--- src/rtl/bcd_sched_pkg.sv ---
// Shared constants for the BCD converter scheduler: widths, limits,
// FSM state encoding and response path codes.
package bcd_sched_pkg;

    localparam int BIN_W = 32;
    localparam int BCD_W = 28;

    localparam logic [BIN_W-1:0] MAX_DEC = 32'd9999999;
    localparam logic [BCD_W-1:0] BCD_SAT = 28'h9999999;

    localparam logic [2:0] ST_IDLE  = 3'd0;
    localparam logic [2:0] ST_ARB   = 3'd1;
    localparam logic [2:0] ST_CLR   = 3'd2;
    localparam logic [2:0] ST_START = 3'd3;
    localparam logic [2:0] ST_WAIT  = 3'd4;
    localparam logic [2:0] ST_RESP  = 3'd5;

    localparam logic [1:0] PATH_OK  = 2'd0;
    localparam logic [1:0] PATH_OVF = 2'd1;
    localparam logic [1:0] PATH_ERR = 2'd2;

endpackage

--- src/rtl/bcd_conv_scheduler_rr_arbiter.sv ---
// Combinational round-robin pick: first set request after ptr, wrapping.
// The pointer register itself lives in the scheduler.
module rr_arbiter #(
    parameter int NREQ = 4,
    localparam int IDX_W = $clog2(NREQ)
) (
    input  logic [NREQ-1:0]  req,
    input  logic [IDX_W-1:0] ptr,
    output logic [NREQ-1:0]  grant,
    output logic [IDX_W-1:0] idx,
    output logic             found
);

    int               cand;
    logic [IDX_W-1:0] cand_idx;

    // Walk offsets from farthest to nearest so the nearest hit is written last.
    always_comb begin
        grant    = '0;
        idx      = '0;
        found    = 1'b0;
        cand     = 0;
        cand_idx = '0;
        for (int off = NREQ; off >= 1; off--) begin
            cand     = (int'(ptr) + off) % NREQ;
            cand_idx = IDX_W'(cand);
            if (req[cand_idx]) begin
                grant           = '0;
                grant[cand_idx] = 1'b1;
                idx             = cand_idx;
                found           = 1'b1;
            end
        end
    end

endmodule

--- src/rtl/bcd_conv_scheduler.sv ---
// Time-shares one binary-to-BCD converter between NREQ requesters with
// round-robin arbitration, overflow screening and a converter watchdog.
module bcd_conv_scheduler
    import bcd_sched_pkg::*;
#(
    parameter int               NREQ    = 4,
    parameter int               TIMEOUT = 100,
    parameter logic [BIN_W-1:0] MAX_DEC = bcd_sched_pkg::MAX_DEC
) (
    input  logic                  clk,
    input  logic                  reset_n,
    input  logic [NREQ-1:0]       req,
    input  logic [BIN_W*NREQ-1:0] req_data,
    output logic [NREQ-1:0]       resp_valid,
    output logic [BCD_W-1:0]      resp_bcd,
    output logic                  resp_ovf,
    output logic                  resp_err,
    output logic                  busy,
    output logic                  conv_reset_n,
    output logic                  conv_enable,
    output logic [BIN_W-1:0]      conv_binary,
    input  logic [BCD_W-1:0]      conv_bcd,
    input  logic                  conv_valid,
    output logic [2:0]            dbg_state
);

    // Handshake: a requester holds req[k] high with stable req_data until
    // resp_valid[k] pulses for one cycle; resp_* fields are valid in that cycle.

    localparam int IDX_W = $clog2(NREQ);
    localparam int TMR_W = $clog2(TIMEOUT);

    logic [2:0]       state;
    logic [IDX_W-1:0] rr_ptr;
    logic [IDX_W-1:0] gnt_idx;
    logic [BIN_W-1:0] op_reg;
    logic [TMR_W-1:0] timer;

    logic [NREQ-1:0]  arb_grant;
    logic [IDX_W-1:0] arb_idx;
    logic             arb_found;
    logic [BIN_W-1:0] sel_data;
    logic             sel_ovf;

    logic             enter_resp;
    logic [1:0]       resp_path;
    logic [IDX_W-1:0] resp_owner;
    logic [NREQ-1:0]  owner_onehot;

    rr_arbiter #(.NREQ(NREQ)) u_arb (
        .req   (req),
        .ptr   (rr_ptr),
        .grant (arb_grant),
        .idx   (arb_idx),
        .found (arb_found)
    );

    assign sel_data = req_data[arb_idx*BIN_W +: BIN_W];
    assign sel_ovf  = (sel_data > MAX_DEC);

    // Overflow responses skip the converter entirely, straight from ARB.
    always_comb begin
        enter_resp = 1'b0;
        resp_path  = PATH_OK;
        resp_owner = gnt_idx;
        if (state == ST_ARB && arb_found && sel_ovf) begin
            enter_resp = 1'b1;
            resp_path  = PATH_OVF;
            resp_owner = arb_idx;
        end else if (state == ST_WAIT) begin
            if (conv_valid) begin
                enter_resp = 1'b1;
            end else if (timer == TMR_W'(TIMEOUT - 1)) begin
                enter_resp = 1'b1;
                resp_path  = PATH_ERR;
            end
        end
    end

    assign owner_onehot = NREQ'(1) << resp_owner;

    always_ff @(posedge clk or negedge reset_n) begin
        if (!reset_n) begin
            state       <= ST_IDLE;
            rr_ptr      <= IDX_W'(NREQ - 1);
            gnt_idx     <= '0;
            op_reg      <= '0;
            timer       <= '0;
            conv_enable <= 1'b0;
            resp_valid  <= '0;
            resp_bcd    <= '0;
            resp_ovf    <= 1'b0;
            resp_err    <= 1'b0;
        end else begin
            resp_valid <= '0;
            if (enter_resp) begin
                resp_valid <= owner_onehot;
                case (resp_path)
                    PATH_OVF: begin
                        resp_bcd <= BCD_SAT;
                        resp_ovf <= 1'b1;
                        resp_err <= 1'b0;
                    end
                    PATH_ERR: begin
                        resp_bcd <= '0;
                        resp_ovf <= 1'b0;
                        resp_err <= 1'b1;
                    end
                    default: begin
                        resp_bcd <= conv_bcd;
                        resp_ovf <= 1'b0;
                        resp_err <= 1'b0;
                    end
                endcase
            end

            case (state)
                ST_IDLE: begin
                    if (|req) state <= ST_ARB;
                end
                ST_ARB: begin
                    if (arb_found) begin
                        gnt_idx <= arb_idx;
                        rr_ptr  <= arb_idx;
                        op_reg  <= sel_data;
                        state   <= sel_ovf ? ST_RESP : ST_CLR;
                    end else begin
                        state <= ST_IDLE;
                    end
                end
                ST_CLR: begin
                    conv_enable <= 1'b1;
                    timer       <= '0;
                    state       <= ST_START;
                end
                ST_START: begin
                    conv_enable <= 1'b0;
                    timer       <= '0;
                    state       <= ST_WAIT;
                end
                ST_WAIT: begin
                    if (enter_resp) state <= ST_RESP;
                    else            timer <= timer + 1'b1;
                end
                ST_RESP: begin
                    state <= ST_IDLE;
                end
                default: begin
                    state <= ST_IDLE;
                end
            endcase
        end
    end

    // The converter's DONE flag is sticky; CLR is the only way to rearm it.
    assign conv_reset_n = reset_n & (state != ST_CLR);
    assign conv_binary  = op_reg;
    assign busy         = (state != ST_IDLE);
    assign dbg_state    = state;

endmodule
--- config.mk ---
export PLATFORM = ihp-sg13g2
export DESIGN_NAME = bcd_conv_scheduler
export DESIGN_NICKNAME = d
export VERILOG_FILES = /design/src/rtl/bcd_sched_pkg.sv /design/src/rtl/bcd_conv_scheduler_rr_arbiter.sv /design/src/rtl/bcd_conv_scheduler.sv
export SDC_FILE = /design/constraint.sdc
export NUM_CORES = 1
export LEC_CHECK = 0
export ABC_AREA = 1
export BUFFER_PORTS_ARGS = -buffer_cell sg13g2_buf_2
export CELL_PAD_IN_SITES_DETAIL_PLACEMENT = 2
export CELL_PAD_IN_SITES_GLOBAL_PLACEMENT = 2
export CORE_UTILIZATION = 30
export CTS_BUF_LIST = sg13g2_buf_2 sg13g2_buf_4 sg13g2_buf_8
export CTS_CLUSTER_DIAMETER = 80
export DETAILED_ROUTE_END_ITERATION = 6
export PLACE_DENSITY = 0.91
export SYNTH_ARGS = -nofsm -noshare
export SYNTH_HDL_FRONTEND = slang
export SYNTH_SLANG_ARGS = --single-unit
export TNS_END_PERCENT = 30
--- constraint.sdc ---
create_clock -name clk -period 2.2 [get_ports clk]
set_input_delay 0.22 -clock clk [delete_from_list [all_inputs] [get_ports clk]]
set_output_delay 0.22 -clock clk [all_outputs]
set_load 0.03 [all_outputs]
==> metrics.json, run 1 <==
{
  "max_cap_viol_count": {"value": 0},
  "synth-main-ff-cell": {"value": "dfrbpq_1"},
  "crit_path_max_fo": {"value": 8},
  "cts_tree": {"value": "built"},
  "netlist_instances": {"value": 585},
  "path_cells": {"value": "buf_8, nand2_1, nand2_2, nor2_2, nor2_2, nand2_2, nand3_1, nand2_2, buf_2, a21oi_1, o21ai_1, nand2_1, nand2_1, and2_1, nor3_2, nand2_2, nand2_2, nand2_2, buf_4, o21ai_1"},
  "outcome": {"value": "complete, but fails checks"},
  "clk-insertion-delay-late": {"value": 0.23, "unit": "ns"},
  "route.final.wire_length": {"value": 28000, "unit": "um"},
  "drv_slew": {"value": 0},
  "grt_setup_unrepaired": {"value": "true"},
  "mappedNetlistArea": {"value": 0.00870, "unit": "sq mm"},
  "critical_path.endpoint": {"value": "resp_bcd[26]$_DFFE_PN0P_"},
  "crit_slowest_cell": {"value": "dfrbpq_2"},
  "share_of_cells_above_drive_strength_1": {"value": 38.4, "unit": "%"},
  "placement.cell_area": {"value": 0.0109, "unit": "sq mm"},
  "die_height": {"value": 205, "unit": "um"},
  "library_cell_with_the_highest_instance_count_after_synthesis": {"value": "nand2_1"},
  "synth_nets": {"value": 748},
  "initial_core_util": {"value": 30.8, "unit": "%"},
  "netlist.top_cell.by_area": {"value": "dfrbpq_1"},
  "netlist_top_cells_area": {"value": "dfrbpq_1 (46%), a21oi_1 (7.9%), nand2_1 (7.3%), o21ai_1 (6.2%), nand2_2 (4.6%)"},
  "ctsRootBufferMaster": {"value": "buf_8"},
  "worst_clock_skew": {"value": 0.00586, "unit": "ns"},
  "cts_made_buffers": {"value": 17},
  "setup_viol_count_final": {"value": 0},
  "synth_seq_cells": {"value": 81},
  "core-area": {"value": 0.0283, "unit": "sq mm"},
  "cts_buffer_depth": {"value": 2},
  "vias_per_cell": {"value": 5.48},
  "maximum_single_stage_delay_on_the_critical_path": {"value": 0.21, "unit": "ns"},
  "crit_cells": {"value": 20},
  "synth_largest_type_area_fraction": {"value": 45.6, "unit": "%"},
  "path_delay_family": {"value": "simple AND/OR/NAND/NOR gates"},
  "start_kind": {"value": "register"},
  "number_of_antenna_violations_at_the_first_check_in_global_routing": {"value": 0},
  "global_route.overflow_total": {"value": 0},
  "first_global_vias": {"value": 5652},
  "design.portCount": {"value": 235},
  "worst_setup_hold_path_clk_slew": {"value": 0.03, "unit": "ns"},
  "routed-via-count": {"value": 4966},
  "route.layer.metal2.wl": {"value": 14600, "unit": "um"},
  "drcViolationCount": {"value": 0},
  "largest_net_degree_at_the_start_of_global_routing": {"value": 17},
  "antenna_violating_nets_left": {"value": 0},
  "timing.setup.critical_path_class": {"value": "register to register"},
  "finalHoldViolations": {"value": 0},
  "critPathMostFrequentCell": {"value": "nand2_2"},
  "ctsHoldBuffers": {"value": 0},
  "violated_checks": {"value": "fanout limit"},
  "yosys_warnings": {"value": 1},
  "cts-htree-levels": {"value": 4},
  "synthTopCellsByCount": {"value": "nand2_1 (88), dfrbpq_1 (81), a21oi_1 (76), inv_1 (64), o21ai_1 (59)"},
  "syn2layout_area_growth": {"value": 34.1, "unit": "%"},
  "finish.net_count": {"value": 1056},
  "tightest_slew": {"value": 0.379, "unit": "ns"},
  "wl_per_cell": {"value": 31.0, "unit": "um"},
  "fraction_of_the_cycle_the_final_worst_path_needs": {"value": 99.4, "unit": "%"},
  "grt_usage": {"value": 8.69, "unit": "%"},
  "data_required_critical_path": {"value": 2.30, "unit": "ns"},
  "crit_start": {"value": "rr_ptr[0]$_DFFE_PN1P_"},
  "critPathArrivalTime": {"value": 2.28, "unit": "ns"},
  "timing.critical_path.buf_inv": {"value": 3},
  "tapCellCount": {"value": 0},
  "worstReg2RegEnd": {"value": "resp_bcd[26]$_DFFE_PN0P_"},
  "crit_path_end_kind": {"value": "register"},
  "global_route_wire_length_before_repair": {"value": 41100, "unit": "um"},
  "antenna_cells_inserted": {"value": 0},
  "routabilityCongestion": {"value": 0.642},
  "drt_first_iter_violations": {"value": 221},
  "number_of_detailed_routing_iterations_run_before_antenna_repair": {"value": 4},
  "count_of_port_buffers_added_during_placement": {"value": 234},
  "final_period_minus_worst_setup_slack": {"value": 2.19, "unit": "ns"},
  "synth_sequential_area_ratio": {"value": 45.6, "unit": "%"},
  "max_slew_margin_vs_limit": {"value": 84.9, "unit": "%"},
  "metal3RoutedLength": {"value": 13100, "unit": "um"},
  "timing.fmax": {"value": 457, "unit": "MHz"},
  "detailedPlacementHpwl": {"value": 23200, "unit": "um"},
  "ff_to_ff_path_depth": {"value": 20},
  "netlist-cell-type-count": {"value": 30},
  "floorplan.rows": {"value": 44},
  "drv_fanout": {"value": 1},
  "layout.cell_area.non_filler": {"value": 0.0117, "unit": "sq mm"},
  "metal4_length": {"value": 262, "unit": "um"},
  "worst_case_register_to_register_setup_slack": {"value": 0.01, "unit": "ns"},
  "postSynthAreaPerCell": {"value": 14.9, "unit": "sq um"},
  "worst_reg2reg_startpoint": {"value": "rr_ptr[0]$_DFFE_PN1P_"},
  "design.die.area": {"value": 0.0422, "unit": "sq mm"},
  "hp-class": {"value": "input port to register"},
  "tritoncts_num_sinks": {"value": 81},
  "die_width": {"value": 205, "unit": "um"}
}
## through the flow
step	util [%]	setup WS [ns]	hold slack, ns	TNS [ns]	std cells
final	41.3	0.0130	0.152	0	906
after global routing	41.3	-0.222	0.117	-5.75	906
after CTS	40.4	0.00994	0.137	0	896
after detailed placement	38.6	-0.0935	0.291	-1.85	863
after global placement	38.6	0.0124	0.286	0	863
after floorplan	-	0.287	0.275	0	585
## cells in the final DEF (no fill, tap or decap), drive strengths merged
| cell type | n |
|---|---|
| a21o | 3 |
| a21oi | 76 |
| a22oi | 25 |
| and2 | 1 |
| and3 | 2 |
| buf | 342 |
| dfrbpq | 81 |
| inv | 82 |
| mux2 | 11 |
| nand2 | 125 |
| nand2b | 11 |
| nand3 | 26 |
| nand4 | 3 |
| nor2 | 45 |
| nor2b | 7 |
| nor3 | 3 |
| nor4 | 1 |
| o21ai | 59 |
| xnor2 | 1 |
| xor2 | 2 |
## sequential cells by signal (all words and copies together), names as in the netlist, 2 cells and up
name	cells
conv_binary	32
dbg_state	3
gnt_idx	2
resp_bcd	28
resp_valid	4
rr_ptr	2
timer	7
## cell families after synthesis
| family | share of synthesized area, % |
|---|---|
| AND/OR/NAND/NOR | 21.9 |
| AO/OA/AOI/OAI | 17.6 |
| buffers and inverters | 12.1 |
| flip-flops | 45.6 |
| multiplexers | 2.29 |
| XOR/XNOR | 0.500 |
## worst register-to-register path: stages (launching register included)
cell	delay (ns)
dfrbpq_2	0.21
buf_8	0.09
nand2_1	0.07
nand2_2	0.06
nor2_2	0.05
nor2_2	0.08
nand2_2	0.09
nand3_1	0.07
nand2_2	0.13
buf_2	0.17
a21oi_1	0.12
o21ai_1	0.06
nand2_1	0.06
nand2_1	0.09
and2_1	0.12
nor3_2	0.12
nand2_2	0.09
nand2_2	0.06
nand2_2	0.09
buf_4	0.11
o21ai_1	0.10
## repair_timing
item,4_1_cts,5_1_grt
resized for setup,4,31
setup endpoints to repair,34,37
endpoints found under the hold margin,0,0
setup buffers,1,10
pin swaps,4,14
## cell type report
class                   count  area, sq um
fillers                  2008        16600
clock buffers              17          401
inverters                  67          381
repair buffers            325         3110
multi-input cells         401         3730
flip-flops and latches     81         3970
clock inverters            15         81.6
## worst min path at each step
stage                            start                        to  slack, ns  cells after the start
3_3_place_gp   resp_bcd[1]$_DFFE_PN0P_   resp_bcd[1]$_DFFE_PN0P_       0.29                      2
4_1_cts                   conv_bcd[25]  resp_bcd[25]$_DFFE_PN0P_       0.14                      3
6_report                  conv_bcd[25]  resp_bcd[25]$_DFFE_PN0P_       0.15                      3
3_5_place_dp   resp_bcd[5]$_DFFE_PN0P_   resp_bcd[5]$_DFFE_PN0P_       0.29                      2
2_1_floorplan     timer[2]$_DFFE_PN0P_      timer[2]$_DFFE_PN0P_       0.28                      2
5_1_grt                   conv_bcd[25]  resp_bcd[25]$_DFFE_PN0P_       0.12                      3
## routing by layer
layer   part of all wire, %  GRT usage (%)
Metal3                   47           14.8
Metal5                0.075              0
Metal4                 0.93         0.0211
Metal2                   52           20.5
Power of run 1 is left out: the tool's default activity adds up to more than one toggle a clock period on the data nets, which glitch-free logic cannot reach.
==> inputs of run 2 (changes only) <==
--- a/config.mk
+++ b/config.mk
@@ -14,6 +14,7 @@
 export CTS_CLUSTER_DIAMETER = 80
 export DETAILED_ROUTE_END_ITERATION = 6
 export PLACE_DENSITY = 0.91
+export REMOVE_ABC_BUFFERS = 1
 export SYNTH_ARGS = -nofsm -noshare
 export SYNTH_HDL_FRONTEND = slang
 export SYNTH_SLANG_ARGS = --single-unit
==> run 2 against run 1 <==
- the run ends with fanout limit, setup timing unresolved
- global-route usage up 0.62 points
- register-to-register slack got worse by 0.09 ns
- critical path depth increased by 3
- cell count grew 5.1%
- final area is 5.1% higher
- wire length increased by 5.5%
- via count grew 6.3%
- worst hold slack improved by 0.0040 ns
- first-iteration DRC count decreased by 8.6%
- clock skew fell by 0.0025 ns
- die area stayed put
- utilization increased by 2.1 points
- critical path type unchanged
- critical endpoint is now conv_binary[19]$_DFFE_PN0P_
- largest cell class unchanged
==> metrics.json, run 2 (synthesis results as in run 1) <==
{
  "outcome": {"value": "complete, but fails checks"},
  "violated_checks": {"value": "fanout limit, setup timing"},
  "first_global_vias": {"value": 5823},
  "drv_fanout": {"value": 1},
  "fraction_of_the_cycle_the_final_worst_path_needs": {"value": 104, "unit": "%"},
  "tightest_slew": {"value": 0.440, "unit": "ns"},
  "crit_path_end_kind": {"value": "register"},
  "detailedPlacementHpwl": {"value": 23100, "unit": "um"},
  "finalHoldViolations": {"value": 0},
  "drv_slew": {"value": 0},
  "data_required_critical_path": {"value": 2.32, "unit": "ns"},
  "path_cells": {"value": "buf_1, xor2_1, nor2_2, nor2_2, nand2_2, nand3_1, nand2_2, buf_8, buf_16, buf_16, a21oi_2, a22oi_1, buf_2, buf_1, buf_1, buf_1, buf_1, buf_1, buf_2, buf_2, buf_1, buf_1, mux2_1"},
  "finish.net_count": {"value": 1102},
  "antenna_violating_nets_left": {"value": 0},
  "ff_to_ff_path_depth": {"value": 23},
  "worst_clock_skew": {"value": 0.00333, "unit": "ns"},
  "grt_setup_unrepaired": {"value": "true"},
  "worst_hold_slack": {"value": 0.156, "unit": "ns"},
  "hp-class": {"value": "input port to register"},
  "vias_per_cell": {"value": 5.54},
  "layoutNonFillerInstCount": {"value": 952},
  "commonest_cells_after_routing_fill_and_taps_aside": {"value": "buf_2 (257), buf_1 (85), dfrbpq_1 (79)"},
  "tapCellCount": {"value": 0},
  "die_width": {"value": 205, "unit": "um"},
  "routed-via-count": {"value": 5277},
  "route.final.wire_length": {"value": 29600, "unit": "um"},
  "worst_setup_hold_path_clk_slew": {"value": 0.03, "unit": "ns"},
  "fillCellCount": {"value": 1964},
  "max_slew_margin_vs_limit": {"value": 82.4, "unit": "%"},
  "syn2layout_area_growth": {"value": 40.9, "unit": "%"},
  "number_of_antenna_violations_at_the_first_check_in_global_routing": {"value": 0},
  "maximum_single_stage_delay_on_the_critical_path": {"value": 0.20, "unit": "ns"},
  "global_route_wire_length_before_repair": {"value": 43900, "unit": "um"},
  "core-area": {"value": 0.0283, "unit": "sq mm"},
  "cts_made_buffers": {"value": 17},
  "ctsRootBufferMaster": {"value": "buf_8"},
  "cts-htree-levels": {"value": 4},
  "drt_first_iter_violations": {"value": 202},
  "final_period_minus_worst_setup_slack": {"value": 2.28, "unit": "ns"},
  "worst_reg2reg_startpoint": {"value": "rr_ptr[0]$_DFFE_PN1P_"},
  "ctsHoldBuffers": {"value": 0},
  "count_of_port_buffers_added_during_placement": {"value": 234},
  "crit_start": {"value": "rr_ptr[0]$_DFFE_PN1P_"},
  "critPathMostFrequentCell": {"value": "buf_1"},
  "critical_path.endpoint": {"value": "conv_binary[19]$_DFFE_PN0P_"},
  "design.portCount": {"value": 235},
  "floorplan.rows": {"value": 44},
  "initial_core_util": {"value": 30.8, "unit": "%"},
  "routabilityCongestion": {"value": 0.601},
  "start_kind": {"value": "register"},
  "crit_path_max_fo": {"value": 5},
  "timing.setup.critical_path_class": {"value": "register to register"},
  "setup_viol_count_final": {"value": 22},
  "worstReg2RegEnd": {"value": "conv_binary[19]$_DFFE_PN0P_"},
  "commonest_non_fill_non_tap_cell_in_the_layout": {"value": "buf_2"},
  "critPathArrivalTime": {"value": 2.40, "unit": "ns"},
  "clk-insertion-delay-late": {"value": 0.23, "unit": "ns"},
  "max_cap_viol_count": {"value": 0},
  "global_route.overflow_total": {"value": 0},
  "crit_slowest_cell": {"value": "dfrbpq_2"},
  "number_of_detailed_routing_iterations_run_before_antenna_repair": {"value": 4},
  "antenna_cells_inserted": {"value": 0},
  "layout_setup_ws": {"value": -0.0815, "unit": "ns"},
  "worst_case_register_to_register_setup_slack": {"value": -0.08, "unit": "ns"},
  "timing.setup.tns": {"value": -0.869, "unit": "ns"},
  "tritoncts_num_sinks": {"value": 81},
  "final_core_utilization": {"value": 43.4, "unit": "%"},
  "design.die.area": {"value": 0.0422, "unit": "sq mm"},
  "cts_tree": {"value": "built"},
  "placedCellCount": {"value": 866},
  "die_height": {"value": 205, "unit": "um"},
  "wl_per_cell": {"value": 31.1, "unit": "um"},
  "largest_net_degree_at_the_start_of_global_routing": {"value": 17},
  "largest_reg_flops": {"value": 32},
  "cts_buffer_depth": {"value": 2},
  "grt_usage": {"value": 9.31, "unit": "%"},
  "share_of_cells_above_drive_strength_1": {"value": 40.1, "unit": "%"},
  "drcViolationCount": {"value": 0},
  "timing.fmax": {"value": 438, "unit": "MHz"}
}
==> run 2: cell count changes in the layout (fill, tap and decap cells not counted), moves of 3 or more <==
cell and change:
buf_1 +32, nand2_1 -10, nand2_2 +10, buf_8 +7, a21oi_1 -6, a21oi_2 +6, buf_2 +3, buf_4 +3
nor2_1 -3, nor2_2 +3
==> run 2: how the worst min path moves through the flow <==
stage / startpoint / end / depth (start not counted)
6_report: conv_bcd[10] / resp_bcd[10]$_DFFE_PN0P_ / 3
2_1_floorplan: timer[2]$_DFFE_PN0P_ / timer[2]$_DFFE_PN0P_ / 2
5_1_grt: conv_bcd[17] / resp_bcd[17]$_DFFE_PN0P_ / 3
3_3_place_gp: resp_bcd[22]$_DFFE_PN0P_ / resp_bcd[22]$_DFFE_PN0P_ / 2
4_1_cts: conv_bcd[17] / resp_bcd[17]$_DFFE_PN0P_ / 3
3_5_place_dp: conv_binary[10]$_DFFE_PN0P_ / conv_binary[10]$_DFFE_PN0P_ / 2
==> run 2: metal layers <==
metal / vias up / routed length, um / GRT usage (%)
Metal1: 2716 / - / -
Metal2: 2506 / 16000 / 23.2
Metal3: 55 / 13100 / 14.8
Metal4: 0 / 401 / 0.0633
Metal5: - / 0 / 0
==> run 2: final cells by class <==
class	count	area [sq um]	area share [%]
inverter	67	383	3.12
clock buffer	17	401	3.27
multi-input combinational	401	3810	31.0
clock inverter	15	81.6	0.666
sequential	81	3970	32.4
timing repair buffer	371	3620	29.5
==> run 2: worst max-delay path: cells and delay by family (launching register included) <==
kind / cells / cell delay, ns
and+or+nand+nor: 5 / 0.44
muxes: 1 / 0.11
buffers and inverters: 14 / 1.08
DFF: 1 / 0.20
AOI/OAI and AO/OA: 2 / 0.20
xor gates and xnor gates: 1 / 0.15
==> run 2: repair_timing <==
item                                    4_1_cts  5_1_grt
resized for setup                            38       33
endpoints found under the setup margin       32       40
setup buffers                                54       10
pin swaps                                    26       20
==> run 2: stage by stage <==
stage | instance area, sq um | setup WS (ns)
5_1_grt | 12300 | -0.260
3_3_place_gp | 11000 | 0.00983
6_report | 12300 | -0.0815
4_1_cts | 12100 | -0.00845
2_1_floorplan | 8030 | -0.440
3_5_place_dp | 11000 | -0.0939
Power of run 2 is left out for the same reason.
==> inputs of run 3 (changes only) <==
--- a/config.mk
+++ b/config.mk
@@ -5,17 +5,17 @@
 export SDC_FILE = /design/constraint.sdc
 export NUM_CORES = 1
 export LEC_CHECK = 0
-export ABC_AREA = 1
 export BUFFER_PORTS_ARGS = -buffer_cell sg13g2_buf_2
 export CELL_PAD_IN_SITES_DETAIL_PLACEMENT = 2
 export CELL_PAD_IN_SITES_GLOBAL_PLACEMENT = 2
-export CORE_UTILIZATION = 30
+export CORE_UTILIZATION = 32
 export CTS_BUF_LIST = sg13g2_buf_2 sg13g2_buf_4 sg13g2_buf_8
 export CTS_CLUSTER_DIAMETER = 80
 export DETAILED_ROUTE_END_ITERATION = 6
-export PLACE_DENSITY = 0.91
+export PLACE_DENSITY = 0.9
 export REMOVE_ABC_BUFFERS = 1
 export SYNTH_ARGS = -nofsm -noshare
 export SYNTH_HDL_FRONTEND = slang
+export SYNTH_HIERARCHICAL = 1
 export SYNTH_SLANG_ARGS = --single-unit
 export TNS_END_PERCENT = 30
==> run 3 against run 2 <==
- the run still ends with fanout limit, setup timing unresolved
- clock-buffer cell count unchanged
- setup slack better by 0.070 ns
- synthesized area down 9.0%
- sequential share of layout area up 4.2 points
- synthesized cell count down 40%
- critical path type unchanged
- highest routed layer unchanged
==> metrics.json, run 3 <==
{
  "fraction_of_the_cycle_the_final_worst_path_needs": {"value": 101, "unit": "%"},
  "core-area": {"value": 0.0243, "unit": "sq mm"},
  "tightest_slew": {"value": 0.371, "unit": "ns"},
  "drv_slew": {"value": 0},
  "timing.critical_path.buf_inv": {"value": 7},
  "hp-class": {"value": "input port to register"},
  "largest_net_degree_at_the_start_of_global_routing": {"value": 17},
  "vias_per_cell": {"value": 6.10},
  "initial_core_util": {"value": 32.6, "unit": "%"},
  "max_cap_viol_count": {"value": 0},
  "count_of_port_buffers_added_during_placement": {"value": 234},
  "drcViolationCount": {"value": 0},
  "start_kind": {"value": "register"},
  "path_cells": {"value": "inv_4, mux2_1, a22oi_1, o21ai_1, buf_8, buf_1, buf_8, mux4_1, nand4_1, buf_2, nor3_2, o21ai_1, buf_8, buf_4, a221oi_1"},
  "drv_fanout": {"value": 1},
  "grt_usage": {"value": 8.40, "unit": "%"},
  "crit_path_end_kind": {"value": "register"},
  "largest_reg_flops": {"value": 32},
  "global_route_wire_length_before_repair": {"value": 34500, "unit": "um"},
  "tapCellCount": {"value": 0},
  "detailedPlacementHpwl": {"value": 19900, "unit": "um"},
  "routabilityCongestion": {"value": 0.679},
  "worst_hold_slack": {"value": 0.191, "unit": "ns"},
  "setup_viol_count_final": {"value": 1},
  "tritoncts_num_sinks": {"value": 81},
  "design.portCount": {"value": 235},
  "ctsRootBufferMaster": {"value": "buf_8"},
  "critPathMostFrequentCell": {"value": "buf_8"},
  "pwr_density_cell": {"value": 678, "unit": "mW/mm^2"},
  "worst_clock_skew": {"value": 0.00382, "unit": "ns"},
  "power.leakage": {"value": 906, "unit": "nW"},
  "finalHoldViolations": {"value": 0},
  "syn2layout_area_growth": {"value": 37.0, "unit": "%"},
  "design.die.area": {"value": 0.0370, "unit": "sq mm"},
  "mappedNetlistArea": {"value": 0.00792, "unit": "sq mm"},
  "grt_setup_unrepaired": {"value": "true"},
  "routed-via-count": {"value": 4024},
  "die_height": {"value": 192, "unit": "um"},
  "worst_setup_hold_path_clk_slew": {"value": 0.03, "unit": "ns"},
  "path_delay_family": {"value": "buffers and inverters"},
  "violated_checks": {"value": "fanout limit, setup timing"},
  "antenna_violating_nets_left": {"value": 0},
  "critPathArrivalTime": {"value": 2.30, "unit": "ns"},
  "netlist_instances": {"value": 350},
  "global_route.overflow_total": {"value": 0},
  "drt_first_iter_violations": {"value": 192},
  "commonest_non_fill_non_tap_cell_in_the_layout": {"value": "buf_2"},
  "number_of_detailed_routing_iterations_run_before_antenna_repair": {"value": 4},
  "clk-insertion-delay-late": {"value": 0.23, "unit": "ns"},
  "worst_voltage_drop_across_the_vdd_grid": {"value": 0.00816, "unit": "V"},
  "share_of_cells_above_drive_strength_1": {"value": 42.1, "unit": "%"},
  "postSynthAreaPerCell": {"value": 22.6, "unit": "sq um"},
  "floorplan.rows": {"value": 41},
  "number_of_antenna_violations_at_the_first_check_in_global_routing": {"value": 0},
  "ctsHoldBuffers": {"value": 0},
  "cts_made_buffers": {"value": 17},
  "first_global_vias": {"value": 4410},
  "finish.net_count": {"value": 810},
  "power.total": {"value": 7.36, "unit": "mW"},
  "data_required_critical_path": {"value": 2.29, "unit": "ns"},
  "timing.setup.critical_path_class": {"value": "register to register"},
  "antenna_cells_inserted": {"value": 0},
  "final_period_minus_worst_setup_slack": {"value": 2.21, "unit": "ns"},
  "yosys_warnings": {"value": 4},
  "cts-htree-levels": {"value": 4},
  "maximum_single_stage_delay_on_the_critical_path": {"value": 0.24, "unit": "ns"},
  "route.final.wire_length": {"value": 26000, "unit": "um"},
  "crit_slowest_cell": {"value": "mux4_1"},
  "outcome": {"value": "complete, but fails checks"},
  "commonest_cells_after_routing_fill_and_taps_aside": {"value": "buf_2 (240), dfrbpq_1 (80), buf_1 (53)"},
  "max_slew_margin_vs_limit": {"value": 85.2, "unit": "%"},
  "die_width": {"value": 192, "unit": "um"},
  "layout_setup_ws": {"value": -0.0115, "unit": "ns"},
  "cts_tree": {"value": "built"},
  "cts_buffer_depth": {"value": 2},
  "crit_path_max_fo": {"value": 8},
  "timing.fmax": {"value": 452, "unit": "MHz"},
  "wl_per_cell": {"value": 39.4, "unit": "um"}
}
==> run 3: final cells by class <==
cell class	instances	area [sq um]
clock inverter	15	81.6
timing repair buffer	306	2840
multi-input combinational	230	3490
inverter	11	65.3
sequential	81	3970
clock buffer	17	401
fill	1541	13500
==> run 3: per-stage QoR <==
| stage | cell area, sq um | setup slack [ns] | std cells | utilization (%) | TNS (ns) |
|---|---|---|---|---|---|
| 2_1_floorplan | 7490 | -2.69 | 322 | - | -143.63 |
| 3_3_place_gp | 10100 | -0.0243 | 606 | 41.6 | -0.119 |
| 3_5_place_dp | 10100 | -0.117 | 606 | 41.6 | -1.53 |
| 4_1_cts | 10700 | 0.0352 | 643 | 43.8 | 0 |
| 5_1_grt | 10900 | -0.174 | 660 | 44.6 | -3.78 |
| 6_report | 10900 | -0.0115 | 660 | 44.6 | -0.0115 |
==> run 3: repair_timing <==
| action | 4_1_cts | 5_1_grt |
|---|---|---|
| endpoints found under the setup margin | 21 | 34 |
| endpoints found under the hold margin | 0 | 0 |
| setup buffers | 5 | 17 |
| pin swaps | 3 | 8 |
| gates resized for setup | 3 | 12 |
==> run 3: worst paths after layout <==
path,from,end,slack [ns],cells after the start
max in group asynchronous,reset_n,resp_bcd[17]$_DFFE_PN0P_,1.40,3
worst max register to register,rr_ptr[1]$_DFFE_PN1P_,dbg_state[0]$_DFFE_PN0P_,-0.01,15
worst min-delay path,conv_bcd[8],resp_bcd[8]$_DFFE_PN0P_,0.19,3
min in group asynchronous,reset_n,rr_ptr[0]$_DFFE_PN1P_,0.22,1
worst min register to register,resp_ovf$_DFFE_PN0P_,resp_ovf$_DFFE_PN0P_,0.31,2
worst max-delay path,rr_ptr[1]$_DFFE_PN1P_,dbg_state[0]$_DFFE_PN0P_,-0.01,15
==> run 3: routing by layer <==
layer | global-route usage, % | wire length, um
Metal2 | 19.4 | 14000
Metal5 | 0 | 0
Metal4 | 0.0362 | 203
Metal3 | 14.6 | 11800
==> run 3: report_power, final <==
group | total, mW | switching [mW] | internal, mW
Sequential | 3.12 | 0.266 | 2.86
Combinational | 3.24 | 1.63 | 1.61
Clock | 0.990 | 0.406 | 0.583
Total | 7.36 | 2.31 | 5.05
==> run 3: worst min-delay path, cell delays in order <==
cell	delay, ns
buf_2	0.05
a22oi_1	0.05
nand2_1	0.04
No activity file was read; power rests on OpenSTA's default activity.
